$ cat config.mk
export PLATFORM = ihp-sg13g2
export DESIGN_NAME = mul_share_arbiter
export DESIGN_NICKNAME = d
export VERILOG_FILES = /design/src/rtl/mul_share_arbiter_pkg.sv /design/src/rtl/mul_tag_pipe.sv /design/src/rtl/mul_share_arbiter.sv
export SDC_FILE = /design/constraint.sdc
export NUM_CORES = 1
export LEC_CHECK = 0
export ABC_AREA = 1
export BUFFER_PORTS_ARGS = -buffer_cell sg13g2_buf_2
export CORE_UTILIZATION = 25
export DETAILED_ROUTE_END_ITERATION = 10
export GPL_TIMING_DRIVEN = 0
export PLACE_DENSITY = 0.47
export SYNTH_ARGS = -nofsm -noshare
export SYNTH_HDL_FRONTEND = slang
export SYNTH_SLANG_ARGS = --single-unit
$ cat constraint.sdc
create_clock -name CLK -period 1.39 [get_ports CLK]
set_input_delay 0.278 -clock CLK [delete_from_list [all_inputs] [get_ports CLK]]
set_output_delay 0.278 -clock CLK [all_outputs]
set_load 0.01 [all_outputs]
$ cat src/rtl/mul_share_arbiter_pkg.sv
// rtl/mul_share_arbiter_pkg.sv - shared types and constants for the multiplier-sharing arbiter
package mul_share_arbiter_pkg;

    localparam int MAX_LAT    = 7;
    // Holds 0..MAX_LAT+1 outstanding operations.
    localparam int INFLIGHT_W = $clog2(MAX_LAT + 2);

    typedef enum logic {
        REQ0 = 1'b0,
        REQ1 = 1'b1
    } req_id_e;

    typedef struct packed {
        logic    valid;
        req_id_e id;
    } mul_tag_t;

endpackage

$ cat src/rtl/mul_tag_pipe.sv
// rtl/mul_tag_pipe.sv - fixed-depth shift register carrying requester tags beside the multiplier
module mul_tag_pipe
    import mul_share_arbiter_pkg::*;
#(
    parameter int DEPTH = 1
) (
    input  logic     clk_i,
    input  logic     rst_i,
    input  mul_tag_t tag_i,
    output mul_tag_t tag_o
);

    mul_tag_t [DEPTH-1:0] stage_q;

    always_ff @(posedge clk_i or posedge rst_i) begin
        if (rst_i) begin
            stage_q <= '0;
        end else begin
            stage_q[0] <= tag_i;
            for (int i = 1; i < DEPTH; i++) begin
                stage_q[i] <= stage_q[i-1];
            end
        end
    end

    assign tag_o = stage_q[DEPTH-1];

endmodule

$ cat src/rtl/mul_share_arbiter.sv
// rtl/mul_share_arbiter.sv - round-robin sharing of one multiplier_array between two requesters
module mul_share_arbiter
    import mul_share_arbiter_pkg::*;
#(
    parameter int bw  = 4,
    parameter int LAT = 0
) (
    input  logic                  CLK,
    input  logic                  RESET,
    input  logic                  req0_valid,
    output logic                  req0_ready,
    input  logic [bw-1:0]         req0_a,
    input  logic [bw-1:0]         req0_b,
    input  logic                  req1_valid,
    output logic                  req1_ready,
    input  logic [bw-1:0]         req1_a,
    input  logic [bw-1:0]         req1_b,
    output logic [bw-1:0]         mul_a,
    output logic [bw-1:0]         mul_b,
    input  logic [2*bw-1:0]       mul_out,
    output logic                  rsp0_valid,
    output logic [2*bw-1:0]       rsp0_data,
    output logic                  rsp1_valid,
    output logic [2*bw-1:0]       rsp1_data,
    output logic [INFLIGHT_W-1:0] inflight
);

    logic                  grant0;
    logic                  grant1;
    logic                  accept;
    logic                  ret;
    mul_tag_t              tag_in;
    mul_tag_t              tag_last;

    req_id_e               rr_q, rr_d;
    logic [bw-1:0]         mul_a_q, mul_a_d;
    logic [bw-1:0]         mul_b_q, mul_b_d;
    logic                  rsp0_valid_q, rsp0_valid_d;
    logic [2*bw-1:0]       rsp0_data_q, rsp0_data_d;
    logic                  rsp1_valid_q, rsp1_valid_d;
    logic [2*bw-1:0]       rsp1_data_q, rsp1_data_d;
    logic [INFLIGHT_W-1:0] inflight_q, inflight_d;

    // rr holds the last winner; the other requester wins the next tie.
    assign grant0 = req0_valid & (~req1_valid | (rr_q == REQ1));
    assign grant1 = req1_valid & (~req0_valid | (rr_q == REQ0));
    assign accept = grant0 | grant1;

    assign tag_in.valid = accept;
    assign tag_in.id    = grant1 ? REQ1 : REQ0;

    mul_tag_pipe #(
        .DEPTH (LAT + 1)
    ) u_tag_pipe (
        .clk_i (CLK),
        .rst_i (RESET),
        .tag_i (tag_in),
        .tag_o (tag_last)
    );

    assign ret = tag_last.valid;

    always_comb begin
        rr_d    = rr_q;
        mul_a_d = mul_a_q;
        mul_b_d = mul_b_q;
        if (grant0) begin
            rr_d    = REQ0;
            mul_a_d = req0_a;
            mul_b_d = req0_b;
        end else if (grant1) begin
            rr_d    = REQ1;
            mul_a_d = req1_a;
            mul_b_d = req1_b;
        end
    end

    always_comb begin
        rsp0_valid_d = ret & (tag_last.id == REQ0);
        rsp1_valid_d = ret & (tag_last.id == REQ1);
        rsp0_data_d  = rsp0_valid_d ? mul_out : rsp0_data_q;
        rsp1_data_d  = rsp1_valid_d ? mul_out : rsp1_data_q;
    end

    always_comb begin
        inflight_d = inflight_q;
        if (accept && !ret) begin
            inflight_d = inflight_q + 1'b1;
        end else if (!accept && ret) begin
            inflight_d = inflight_q - 1'b1;
        end
    end

    always_ff @(posedge CLK or posedge RESET) begin
        if (RESET) begin
            rr_q         <= REQ1;
            mul_a_q      <= '0;
            mul_b_q      <= '0;
            rsp0_valid_q <= 1'b0;
            rsp0_data_q  <= '0;
            rsp1_valid_q <= 1'b0;
            rsp1_data_q  <= '0;
            inflight_q   <= '0;
        end else begin
            rr_q         <= rr_d;
            mul_a_q      <= mul_a_d;
            mul_b_q      <= mul_b_d;
            rsp0_valid_q <= rsp0_valid_d;
            rsp0_data_q  <= rsp0_data_d;
            rsp1_valid_q <= rsp1_valid_d;
            rsp1_data_q  <= rsp1_data_d;
            inflight_q   <= inflight_d;
        end
    end

    assign req0_ready = grant0;
    assign req1_ready = grant1;
    assign mul_a      = mul_a_q;
    assign mul_b      = mul_b_q;
    assign rsp0_valid = rsp0_valid_q;
    assign rsp0_data  = rsp0_data_q;
    assign rsp1_valid = rsp1_valid_q;
    assign rsp1_data  = rsp1_data_q;
    assign inflight   = inflight_q;

endmodule

Word level (Yosys, flattened, before mapping) --
Cells that the tools add are included.
Word-level totals: output and inout port bits 32, flip-flop bits (word level) 33, word-level logic and storage cells 38, input bits 28
Operators by class: reductions and logical operators 6, add/subtract/negate cells 2, multiplexer cells 9, bitwise logic cells 11
Operators with widths (number):
- 4-bit two-way mux | 6
- 4-bit by 1-bit adder with 4-bit output, second input constant | 1
- 1-bit bitwise AND | 4
- 1-bit NOT | 4
- 2-bit nonzero test | 2
- 4-bit by 1-bit subtractor with 4-bit output, second input constant | 1
- 1-bit two-way mux | 3
- 1-bit OR | 3
- 1-bit logical AND | 2
- 1-bit zero test | 2

Depth between registers and ports, before layout --
Gate-level depths: netlist of the first run.
word-level depth 8, mapped depth 9, gate-level depth less buffers 9

By module --
From an unflattened synthesis of the first run, not the netlist that was laid out.
Unflattened totals: cells, all modules 149, area total of the unflattened synthesis 2567.4 um^2
Modules (own cells, without submodules):
- mul_share_arbiter | seq. area each 1518.7 um^2, times used 1, cells each 146, area an instance 2462.1 um^2
- mul_tag_pipe | seq. area each 98.0 um^2, times used 1, cells each 3, area an instance 105.2 um^2

Worst setup path after synthesis of the first run --
Ideal clock, no wire load.
path kind input -> register, start in req0_valid, end reg inflight_q[2] (netlist: inflight[2]), data required time 1.272 ns, path buffers 0, stages 9, path slack 0.529 ns, arrival time 0.743 ns, library setup time 0.118 ns, cell sequence nor2_2 > nor2_2 > nor2_2 > inv_2 > o21ai_1 > nand2_1 > nand2_1 > nand2_1 > nand2_1
Between the ends: longest elaborated chain between the ends 7, elaborated cells on any way between the ends 10, those cells by class mux: 1; bitwise: 5; reduce/logical: 4
Ends and longest elaborated chain:
- from (decl) | line mul_share_arbiter.sv:10 | input logic req0_valid,
- 1-bit NOT | line mul_share_arbiter.sv:46 | assign grant1 = req1_valid & (~req0_valid | (rr_q == REQ0));
- 1-bit OR | line mul_share_arbiter.sv:46
- 1-bit bitwise AND | line mul_share_arbiter.sv:46
- 1-bit OR (*) | line mul_share_arbiter.sv:47 | assign accept = grant0 | grant1;
- 1-bit zero test | line mul_share_arbiter.sv:89 | end else if (!accept && ret) begin
- 1-bit logical AND | line mul_share_arbiter.sv:89
- 2-bit nonzero test (no line)
- to (signal assigned) | line mul_share_arbiter.sv:112 | inflight_q <= inflight_d;
- to (decl) | line mul_share_arbiter.sv:42 | logic [INFLIGHT_W-1:0] inflight_q, inflight_d;
Mark *: on every way between the ends. The rest lies on a longest branch, timed or not. A chain may end at the register's enable or synchronous reset.

Worst setup path in the final report of the first run --
start in req0_valid, end out req0_ready
Between the ends: longest elaborated chain between the ends 1
Ends and longest elaborated chain:
- 1-bit bitwise AND | line mul_share_arbiter.sv:45 | assign grant0 = req0_valid & (~req1_valid | (rr_q == REQ1));
- to (decl) | line mul_share_arbiter.sv:11 | output logic req0_ready,
No other way between the ends.

==> results of run 1 <==
-- cells in the mapped netlist --
cell       n  area [sq um]
a21o_1     1          12.7
a21oi_1   16           145
a21oi_2    1          14.5
buf_1      1          7.26
buf_2      2          18.1
buf_8      1          23.6
dfrbpq_1  33          1620
inv_1     16          87.1
inv_2      4          29.0
inv_4      1          10.9
nand2_1   26           189
nand2_2    1          10.9
nand2b_2   1          14.5
nand3_1    3          27.2
nand4_1    1          10.9
nor2_1    17           123
nor2_2     5          54.4
nor3_1     2          18.1
o21ai_1   21           191
xnor2_1    2          29.0
-- timing repair --
action                     in CTS  in global routing
gates resized for setup         1                  1
setup endpoints to repair       1                  1
pin swaps                       0                  0
-- cell type report --
| type | count | area (sq um) |
|---|---|---|
| flip-flops and latches | 33 | 1620 |
| multi-input cells | 97 | 840 |
| clock inverters | 7 | 38.1 |
| plain buffers | 4 | 49.0 |
| inverters | 21 | 127 |
| clock buffers | 9 | 131 |
| fillers | 685 | 6630 |
| repair buffers | 70 | 619 |
-- metal layers --
layer   vias up  wire length, um
Metal2      565             3190
Metal5        -                0
Metal4        0               51
Metal3       16             2930
Metal1      698                -
-- kinds of logic (layout without fill, tap and decap cells) --
logic type | Yosys count | after routing
and+or+nand+nor | 56 | 56
DFF | 33 | 33
AOI/OAI and AO/OA | 39 | 39
buffers and inverters | 25 | 111
xor gates and xnor gates | 2 | 2
-- per-stage QoR --
step                hold slack, ns  instances
floorplan                    0.286        155
global placement             0.278        214
detailed placement           0.281        225
CTS                          0.206        241
global route                 0.197        241
finish                       0.216        241
-- flip-flops by register name, indices dropped and copies added, names as in the netlist --
register,count
mul_a,4
u_tag_pipe.tag_o,2
rsp1_data,8
rsp1_valid,1
inflight,4
mul_b,4
rr_q,1
rsp0_data,8
rsp0_valid,1
-- where the power goes --
| part | switching, mW | internal (mW) |
|---|---|---|
| clock network | 0.255 | 0.252 |
| registers | 0.0731 | 1.47 |
| logic | 0.232 | 0.202 |
-- path summary, 6_finish.rpt --
kind                                           from  cells after the start  slack, ns            to
worst max-delay path                     req0_valid                      7       0.17    req0_ready
worst min-delay path                     req1_valid                      2       0.22          rr_q
worst max register to register  u_tag_pipe.tag_o[1]                      6       0.31  rsp0_data[7]
worst min register to register         rsp1_data[2]                      2       0.29  rsp1_data[2]
max in group asynchronous                     RESET                      4       0.55  rsp1_data[0]
min in group asynchronous                     RESET                      3       0.47      mul_b[1]
-- critical path: stages --
cell and delay (ns):
buf_2 0.06, buf_2 0.08, buf_2 0.13, o21ai_1 0.10, inv_2 0.05, buf_2 0.13
buf_2 0.11
==> impl_summary.log, run 1 <==
INFO  metric outcome = complete, no violations
INFO  metric numClockSinks = 33
INFO  metric ys.warnings.count = 1
INFO  metric max_clock_freq = slightly above 0.8 GHz
INFO  metric setup_viol_count_final = 0
INFO  metric critical_path_maximum_fanout = 8
INFO  metric taps = 0
INFO  metric clock-skew-final = 0.00311 ns
INFO  metric worst_skew_pair.late_latency = about 0.22 ns
INFO  metric max_fanout_violation_count = 0
INFO  metric finalPower = approximately 2.5 mW
INFO  metric postCtsHoldBufs = 0
INFO  metric max_slew.worst_pin.slew = approximately 0.25 ns
INFO  metric grt_util_metal2 = 11.4%
INFO  metric vert_die_dim = around 140 um
INFO  metric clock_tree.buffer_depth = 2
INFO  metric first_iter_violations = between 80 and 90
INFO  metric number_of_rows_created_at_floorplan = 26
INFO  metric syn-mean-instance-area = between 15 and 20 sq um
INFO  metric crit_arrival = around 0.94 ns
INFO  metric layout_worst_path_cycle_share = 87.8%
INFO  metric die-area = 18900 sq um
INFO  metric most_congested_layer_reported_by_global_routing = Metal2
INFO  metric synthesis.instances = between 150 and 200
INFO  metric post-route-worst-setup-slack = 0.169 ns
INFO  metric synth_simple_gate_area_share = about 17%
INFO  metric rsz0062_at_grt = false
INFO  metric diodes = 0
INFO  metric post-cts-setup-buffers = 0
INFO  metric global_route_wire_length_before_repair = ~9500 um
INFO  metric area_growth_syn_to_layout = 29.9%
INFO  metric initial_antenna_violation_count = 0
INFO  metric drt_pre_antenna_iters = 4
INFO  metric total_global_routing_track_utilization = 4.68%
INFO  metric worst_hold_path_type = input port to flip-flop
INFO  metric dp.final_hpwl = 4890 um
INFO  metric grt_start_max_net_pins = 9
INFO  metric synth_comb_area_leader = simple AND/OR/NAND/NOR gates
INFO  metric synth-xor-area-share = 1.10%
INFO  metric cts-buffers-inserted = 9
INFO  metric detail_route.vias_per_cell = between 5 and 6
INFO  metric synth.lib_cells_used.distinct = 20
INFO  metric htree_num_levels = 3
INFO  metric starting_density = approximately a quarter
INFO  metric root_buffer = buf_4
INFO  metric synth.yosys.seq_area_share = between 60% and 70%
INFO  metric finalWeightedCongestion = slightly above 0.5
INFO  metric maximum_vdd_ir_drop = roughly 5400 uV
INFO  metric die_width = 138 um
INFO  metric route.detailed.wl_per_inst = about 26 um
INFO  metric drt_wl_total = 6170 um
INFO  metric first_global_vias = 1411
INFO  metric required = 1.11 ns
INFO  metric final_hold_viol_count = 0
INFO  metric final_common_cell = buf_2
INFO  metric drcViolationCount = 0
INFO  metric fin_tns_setup = 0 ns
INFO  metric core-area = 10000 sq um
INFO  metric finish.net_count = 264
INFO  metric maxSlewViolCount = 0
INFO  metric synthesis.area = approximately 2600 sq um
INFO  metric io_buffer_count = just under 60
INFO  metric crit_path_launch_type = input port
INFO  metric finalInstanceArea = between 3000 and 4000 sq um
INFO  metric maxSlewHeadroom = 90.1%
INFO  metric synth_seq_cells = 33
INFO  metric synth.net_count = approximately 180
INFO  metric critical_path_class = input port to output port
INFO  metric drtAntennaViolNets = 0
INFO  metric pre_cts_slack = -0.0135 ns
INFO  metric post-route-util = approximately a third
INFO  metric global_route.usage.metal3 = 7.74%
INFO  metric power_leakage = 426 nW
INFO  metric layout_common_cells = buf_2 (63), dfrbpq_1 (33), nand2_1 (26)
INFO  metric portion_of_netlist_area_occupied_by_mux_cells = 0%
INFO  metric setup.worst_path.end_class = output port
INFO  metric drv_cap = 0
INFO  metric powerDensity = about 730 nW/um^2
INFO  metric grt_remaining_overflow = 0
INFO  metric share_of_layout_cells_above_drive_strength_1 = 35.7%
INFO  metric synthesized_area_fraction_occupied_by_ao_oa_aoi_and_oai_cells = 13.8%
INFO  metric placement.cell_area = between 3000 and 4000 sq um
INFO  metric via_count = 1279
INFO  metric shortest_period_the_worst_path_allows = ~1.2 ns
INFO  metric tritoncts = built
INFO  metric grt.metal4_usage = 0%
INFO  metric cts.reportedPaths.clkPinSlew = about 0.040 ns
INFO  metric top_level_ports = 60
No activity file was read; power rests on OpenSTA's default activity.
==> run 2: changes to the inputs <==
--- a/config.mk
+++ b/config.mk
@@ -13,4 +13,5 @@
 export PLACE_DENSITY = 0.47
 export SYNTH_ARGS = -nofsm -noshare
 export SYNTH_HDL_FRONTEND = slang
+export SYNTH_HIERARCHICAL = 1
 export SYNTH_SLANG_ARGS = --single-unit
==> run 2 against run 1 <==
Compared with the run above:
- first-iteration DRC count down 29%
- clock power is 4% lower
- critical path depth did not move
- fmax decreased by 3.8%
- setup slack got worse by 0.048 ns
- routed wire length shrank 6.7%
- sequential share of layout area rose by 0.95 points
- non-clock buffer count down 1
- critical endpoint is now req1_ready
- largest power group unchanged
- highest routed layer unchanged
==> impl_summary.log, run 2 <==
INFO  metric taps = 0
INFO  metric drtAntennaViolNets = 0
INFO  metric crit_arrival = around 1 ns
INFO  metric maxSlewViolCount = 0
INFO  metric number_of_rows_created_at_floorplan = 26
INFO  metric top_level_ports = 60
INFO  metric die-area = about 19000 sq um
INFO  metric final_common_cell = buf_2
INFO  metric synth_seq_cells = 33
INFO  metric clock-skew-final = roughly 0.0033 ns
INFO  metric holdPathEnd = rr_q
INFO  metric drv_cap = 0
INFO  metric route.detailed.wl_per_inst = 24.5 um
INFO  metric worst_hold_path_type = input port to flip-flop
INFO  metric detail_route.wirelength.metal2 = 2640 um
INFO  metric syn-mean-instance-area = 17.2 sq um
INFO  metric synthesis.instances = roughly 150
INFO  metric dp.final_hpwl = about 4600 um
INFO  metric sum_of_metal3_wire_segment_lengths_after_detailed_routing = between 3000 and 4000 um
INFO  metric grt_remaining_overflow = 0
INFO  metric fin_cells = approximately 240
INFO  metric placedCellCount = between 200 and 250
INFO  metric worst_skew_pair.late_latency = 0.22 ns
INFO  metric multi_input_area = between 800 and 900 sq um
INFO  metric area_growth_syn_to_layout = 30.6%
INFO  metric crit_chain = buf_2 -> buf_2 -> buf_1 -> a21o_1 -> inv_1 -> buf_2 -> buf_2
INFO  metric critical_path.n_buffers_inverters = 6
INFO  metric global_route_wire_length_before_repair = just under 9000 um
INFO  metric synth_largest_area_cell = dfrbpq_1
INFO  metric hold_depth = 2
INFO  metric worst_r2r_endpoint = rsp0_data[7]
INFO  metric core-area = approximately 9900 sq um
INFO  metric share_of_layout_cells_above_drive_strength_1 = approximately a third
INFO  metric detail_route.vias_per_cell = between 5 and 6
INFO  metric postCtsHoldBufs = 0
INFO  metric critical_path_class = input port to output port
INFO  metric maximum_vdd_ir_drop = about 4500 uV
INFO  metric layout_common_cells = buf_2 (61), dfrbpq_1 (33), inv_1 (26)
INFO  metric timing.critical_path.depth = 7
INFO  metric diodes = 0
INFO  metric crit_family = buffers and inverters
INFO  metric root_buffer = buf_4
INFO  metric synth.net_count = between 150 and 200
INFO  metric clock_tree.buffer_depth = 2
INFO  metric maxSlewHeadroom = 90.3%
INFO  metric max_clock_freq = 0.788 GHz
INFO  metric shortest_period_the_worst_path_allows = 1.27 ns
INFO  metric layout.filler_cells = between 600 and 700
INFO  metric synth.lib_cells_used.distinct = 19
INFO  metric initial_antenna_violation_count = 0
INFO  metric setup.worst_path.end_class = output port
INFO  metric setup_viol_count_final = 0
INFO  metric cts-buffers-inserted = 9
INFO  metric cts.reportedPaths.clkPinSlew = ~0.040 ns
INFO  metric layout.area.seq = approximately 1600 sq um
INFO  metric drt_wl_total = between 5000 and 6000 um
INFO  metric rsz0062_at_grt = false
INFO  metric powerDensity = between 700 and 800 nW/um^2
INFO  metric vert_die_dim = roughly 140 um
INFO  metric power_leakage = approximately 420 nW
INFO  metric crit_top_cell = buf_2
INFO  metric grt_start_max_net_pins = 9
INFO  metric post_synth_main_area_contributors = dfrbpq_1 (63%), o21ai_1 (7.1%), nand2_1 (5.9%)
INFO  metric crit_path_launch_type = input port
INFO  metric post-route-util = around 34%
INFO  metric finalPower = approximately 2.4 mW
INFO  metric starting_density = between 20% and 30%
INFO  metric finalHoldWorstSlack = 0.224 ns
INFO  metric hold_start = req1_valid
INFO  metric final_hold_viol_count = 0
INFO  metric numClockSinks = 33
INFO  metric total_global_routing_track_utilization = ~4.5%
INFO  metric drcViolationCount = 0
INFO  metric yosysMostFrequentCell = dfrbpq_1
INFO  metric outcome = complete, no violations
INFO  metric first_global_vias = ~1300
INFO  metric first_iter_violations = between 60 and 70
INFO  metric synth.yosys.seq_area_share = between 60% and 70%
INFO  metric wl_metal4 = between 15 and 20 um
INFO  metric dominantRegCellSynth = dfrbpq_1
INFO  metric layout_worst_path_cycle_share = roughly 91%
INFO  metric yosysTopAreaCellShare = a little over three fifths
INFO  metric fin_tns_setup = 0 ns
INFO  metric synthesis.area = ~2600 sq um
INFO  metric r2r_cells = 6
INFO  metric timing.critical_path.slowest_cell_delay = ~0.14 ns
INFO  metric post_synth_most_frequent_cells = dfrbpq_1 (33), nand2_1 (21), o21ai_1 (20)
INFO  metric io_buffer_count = 59
INFO  metric critical_path_maximum_fanout = 8
INFO  metric htree_num_levels = 3
INFO  metric reg2reg_slack = roughly 0.38 ns
INFO  metric max_fanout_violation_count = 0
INFO  metric required = about 1.1 ns
INFO  metric via_count = 1201
INFO  metric finalWeightedCongestion = between 0.5 and 0.6
INFO  metric critical_path.reg2reg.startpoint = u_tag_pipe/tag_o[1]
INFO  metric max_slew.worst_pin.slew = around 0.24 ns
INFO  metric tritoncts = built
INFO  metric ys.warnings.count = 4
INFO  metric die_width = approximately 140 um
INFO  metric finish.net_count = ~260
INFO  metric crit_path_top_delay_cell = buf_1
INFO  metric drt_pre_antenna_iters = 4
run 2: cell types whose count changed after synthesis, moves of 2 or more:
| cell | delta |
|---|---|
| nor3_1 | -2 |
| inv_2 | -2 |
| nand2_1 | -5 |
| inv_1 | +3 |
| nand2b_1 | +2 |
run 2: layout make-up:
| class | instances | share of cell area (%) |
|---|---|---|
| sequential | 33 | 48.2 |
| buffer | 3 | 0.703 |
| multi-input combinational | 92 | 24.1 |
| inverter | 21 | 3.52 |
| timing repair buffer | 70 | 18.4 |
| clock inverter | 7 | 1.14 |
| clock buffer | 9 | 3.90 |
run 2: worst max-delay path by stage:
| stage | start | endpoint | slack, ns |
|---|---|---|---|
| 2_1_floorplan | RESET | inflight[0] | 0.37 |
| 6_report | req0_valid | req1_ready | 0.12 |
| 3_5_place_dp | req0_valid | req1_ready | 0.05 |
| 4_1_cts | req0_valid | req1_ready | 0.05 |
| 5_1_grt | req0_valid | req1_ready | 0.03 |
| 3_3_place_gp | RESET | rsp1_valid | 0.03 |
run 2: report_power, final:
part           total, mW  switching (mW)  internal, mW
clock network      0.489           0.236         0.252
logic              0.413           0.215         0.199
registers           1.54          0.0702          1.47
total               2.44           0.521          1.92
run 2: cell families (layout without fill, tap and decap cells):
group | count (synthesis) | in the layout | share of synthesized area, %
XOR/XNOR | 3 | 3 | 1.70
flip-flops | 33 | 33 | 63.0
AO/OA/AOI/OAI | 38 | 38 | 13.8
buffers and inverters | 24 | 110 | 5.51
AND/OR/NAND/NOR | 51 | 51 | 16.0
run 2: worst register-to-register path: stages, from the launching register on:
cell and delay [ns]:
dfrbpq_1 0.19, inv_2 0.04, nor2_2 0.16, buf_1 0.15, buf_1 0.20, nor2_1 0.07
a21oi_1 0.07
run 2: stage by stage:
step | setup WS, ns | area [sq um]
2_1_floorplan | 0.368 | 2570
3_3_place_gp | 0.0297 | 3100
3_5_place_dp | 0.0538 | 3180
4_1_cts | 0.0522 | 3350
5_1_grt | 0.0338 | 3350
6_report | 0.121 | 3350
run 2: per-layer routing:
metal	vias up	part of all wire, %	GRT usage [%]
Metal4	0	0.33	0
Metal3	6	54	8.81
Metal2	520	46	9.04
Metal5	-	0	0
Metal1	675	-	-
run 2: what timing repair did:
item                       4_1_cts  5_1_grt
setup endpoints to repair        0        1
setup buffers                    0        0
resized for setup                0        1
==> run 3: changes to the inputs <==
--- a/config.mk
+++ b/config.mk
@@ -9,8 +9,8 @@
 export BUFFER_PORTS_ARGS = -buffer_cell sg13g2_buf_2
 export CORE_UTILIZATION = 25
 export DETAILED_ROUTE_END_ITERATION = 10
-export GPL_TIMING_DRIVEN = 0
 export PLACE_DENSITY = 0.47
+export SKIP_LAST_GASP = 1
 export SYNTH_ARGS = -nofsm -noshare
 export SYNTH_HDL_FRONTEND = slang
 export SYNTH_HIERARCHICAL = 1
==> run 3 against run 2 <==
Compared with the run above:
- setup slack better by 0.15 ns
- clock skew down 0.0011 ns
- combinational power about the same
- power about the same
- critical path depth down 2
- sequential share of layout area up 0.16 points
- clock power about the same
- die area unchanged
- non-clock buffer count down 1
- routed wire length down 5.8%
- first-iteration DRC count down 49%
==> impl_summary.log, run 3 (synthesis results as in run 2) <==
INFO  metric outcome = complete, no violations
INFO  metric fin_cells = roughly 230
INFO  metric global_route_wire_length_before_repair = about 8600 um
INFO  metric placedCellCount = roughly 220
INFO  metric area_growth_syn_to_layout = 30.2%
INFO  metric fin_tns_setup = 0 ns
INFO  metric number_of_rows_created_at_floorplan = 26
INFO  metric route.detailed.wl_per_inst = between 20 and 25 um
INFO  metric detail_route.vias_per_cell = between 5 and 6
INFO  metric shortest_period_the_worst_path_allows = 1.12 ns
INFO  metric post-route-util = around a third
INFO  metric tritoncts = built
INFO  metric post-cts-setup-buffers = 0
INFO  metric via_count = between 1000 and 1500
INFO  metric setup.worst_path.end_class = output port
INFO  metric layout_worst_path_cycle_share = about 81%
INFO  metric crit_path_top_delay_cell = buf_1
INFO  metric top_level_ports = 60
INFO  metric crit_family = buffers and inverters
INFO  metric clock_tree.buffer_depth = 2
INFO  metric max_slew.worst_pin.slew = about 0.24 ns
INFO  metric drt_wl_total = around 5400 um
INFO  metric layout_common_cells = buf_2 (59), dfrbpq_1 (33), inv_1 (26)
INFO  metric rsz0062_at_grt = false
INFO  metric power_leakage = between 400 and 500 nW
INFO  metric root_buffer = buf_4
INFO  metric critical_path_maximum_fanout = 8
INFO  metric diodes = 0
INFO  metric grt_start_max_net_pins = 9
INFO  metric die_width = about 140 um
INFO  metric clock-skew-final = around 0.0022 ns
INFO  metric drt_pre_antenna_iters = 4
INFO  metric vert_die_dim = 136 um
INFO  metric cts_resized = 0
INFO  metric crit_top_cell = buf_2
INFO  metric required = ~1.1 ns
INFO  metric postCtsHoldBufs = 0
INFO  metric final_hold_viol_count = 0
INFO  metric max_clock_freq = 0.894 GHz
INFO  metric first_iter_violations = 31
INFO  metric maxSlewViolCount = 0
INFO  metric critical_path.n_buffers_inverters = 4
INFO  metric critical_path_class = input port to output port
INFO  metric numClockSinks = 33
INFO  metric max_fanout_violation_count = 0
INFO  metric powerDensity = about 730 nW/um^2
INFO  metric worst_skew_pair.late_latency = ~0.22 ns
INFO  metric crit_chain = buf_2 -> buf_1 -> o21ai_1 -> inv_1 -> buf_2
INFO  metric initial_antenna_violation_count = 0
INFO  metric multi_input_area = about 810 sq um
INFO  metric layout.filler_cells = between 600 and 700
INFO  metric layout.area.seq = ~1600 sq um
INFO  metric io_buffer_count = just under 60
INFO  metric share_of_layout_cells_above_drive_strength_1 = about a third
INFO  metric timing.critical_path.slowest_cell_delay = ~0.15 ns
INFO  metric drtAntennaViolNets = 0
INFO  metric cts.reportedPaths.clkPinSlew = 0.04 ns
INFO  metric cts-buffers-inserted = 9
INFO  metric total_global_routing_track_utilization = 4.35%
INFO  metric grt_remaining_overflow = 0
INFO  metric finalWeightedCongestion = 0.573
INFO  metric core-area = 9910 sq um
INFO  metric taps = 0
INFO  metric crit_path_launch_type = input port
INFO  metric dp.final_hpwl = between 4000 and 5000 um
INFO  metric final_common_cell = buf_2
INFO  metric worst_hold_path_type = input port to flip-flop
INFO  metric maxSlewHeadroom = approximately nine tenths
INFO  metric maximum_vdd_ir_drop = around 4000 uV
INFO  metric htree_num_levels = 3
INFO  metric crit_arrival = approximately 0.84 ns
INFO  metric finish.net_count = ~260
INFO  metric die-area = ~19000 sq um
INFO  metric setup_viol_count_final = 0
INFO  metric drv_cap = 0
INFO  metric first_global_vias = between 1000 and 1500
INFO  metric starting_density = between 20 and 30%
INFO  metric drcViolationCount = 0
run 3: cell count changes in the layout (fill, tap and decap cells not counted):
cell	previous run	this run
buf_1	12	13
buf_2	61	59
run 3: final timing paths:
| kind | start | end | slack (ns) | depth (start not counted) |
|---|---|---|---|---|
| min in group asynchronous | RESET | u_tag_pipe/tag_o[1] | 0.26 | 2 |
| worst min-delay path | req1_valid | rr_q | 0.23 | 2 |
| worst max register to register | u_tag_pipe/tag_o[1] | inflight[3] | 0.43 | 8 |
| worst max-delay path | req0_valid | req0_ready | 0.27 | 5 |
| worst min register to register | rsp1_data[2] | rsp1_data[2] | 0.29 | 2 |
| max in group asynchronous | RESET | mul_a[0] | 0.64 | 4 |
run 3: metrics by stage:
step | instance area [sq um] | setup slack, ns | power, mW | hold slack (ns)
after floorplan | 2570 | 0.368 | 1.77 | 0.286
after global placement | 3170 | 0.281 | 1.97 | 0.279
after global routing | 3340 | 0.219 | 2.59 | 0.213
final | 3340 | 0.271 | 2.44 | 0.232
after detailed placement | 3170 | 0.234 | 1.98 | 0.282
after CTS | 3340 | 0.276 | 2.47 | 0.217
run 3: per-layer routing:
metal	GRT usage [%]	vias to the layer above	routed length, um
Metal5	0	-	0
Metal4	0	0	40
Metal3	8.34	6	3000
Metal2	9.06	535	2380
Metal1	-	674	-
run 3: layout make-up:
| cell class | instances | share of cell area [%] |
|---|---|---|
| timing repair buffer | 72 | 18.8 |
| sequential | 33 | 48.4 |
| inverter | 21 | 3.53 |
| clock buffer | 9 | 3.91 |
| clock inverter | 7 | 1.14 |
| multi-input combinational | 92 | 24.2 |
run 3: where the power goes:
part / internal (mW) / switching, mW
logic: 0.198 / 0.217
clock network: 0.252 / 0.234
registers: 1.47 / 0.0699
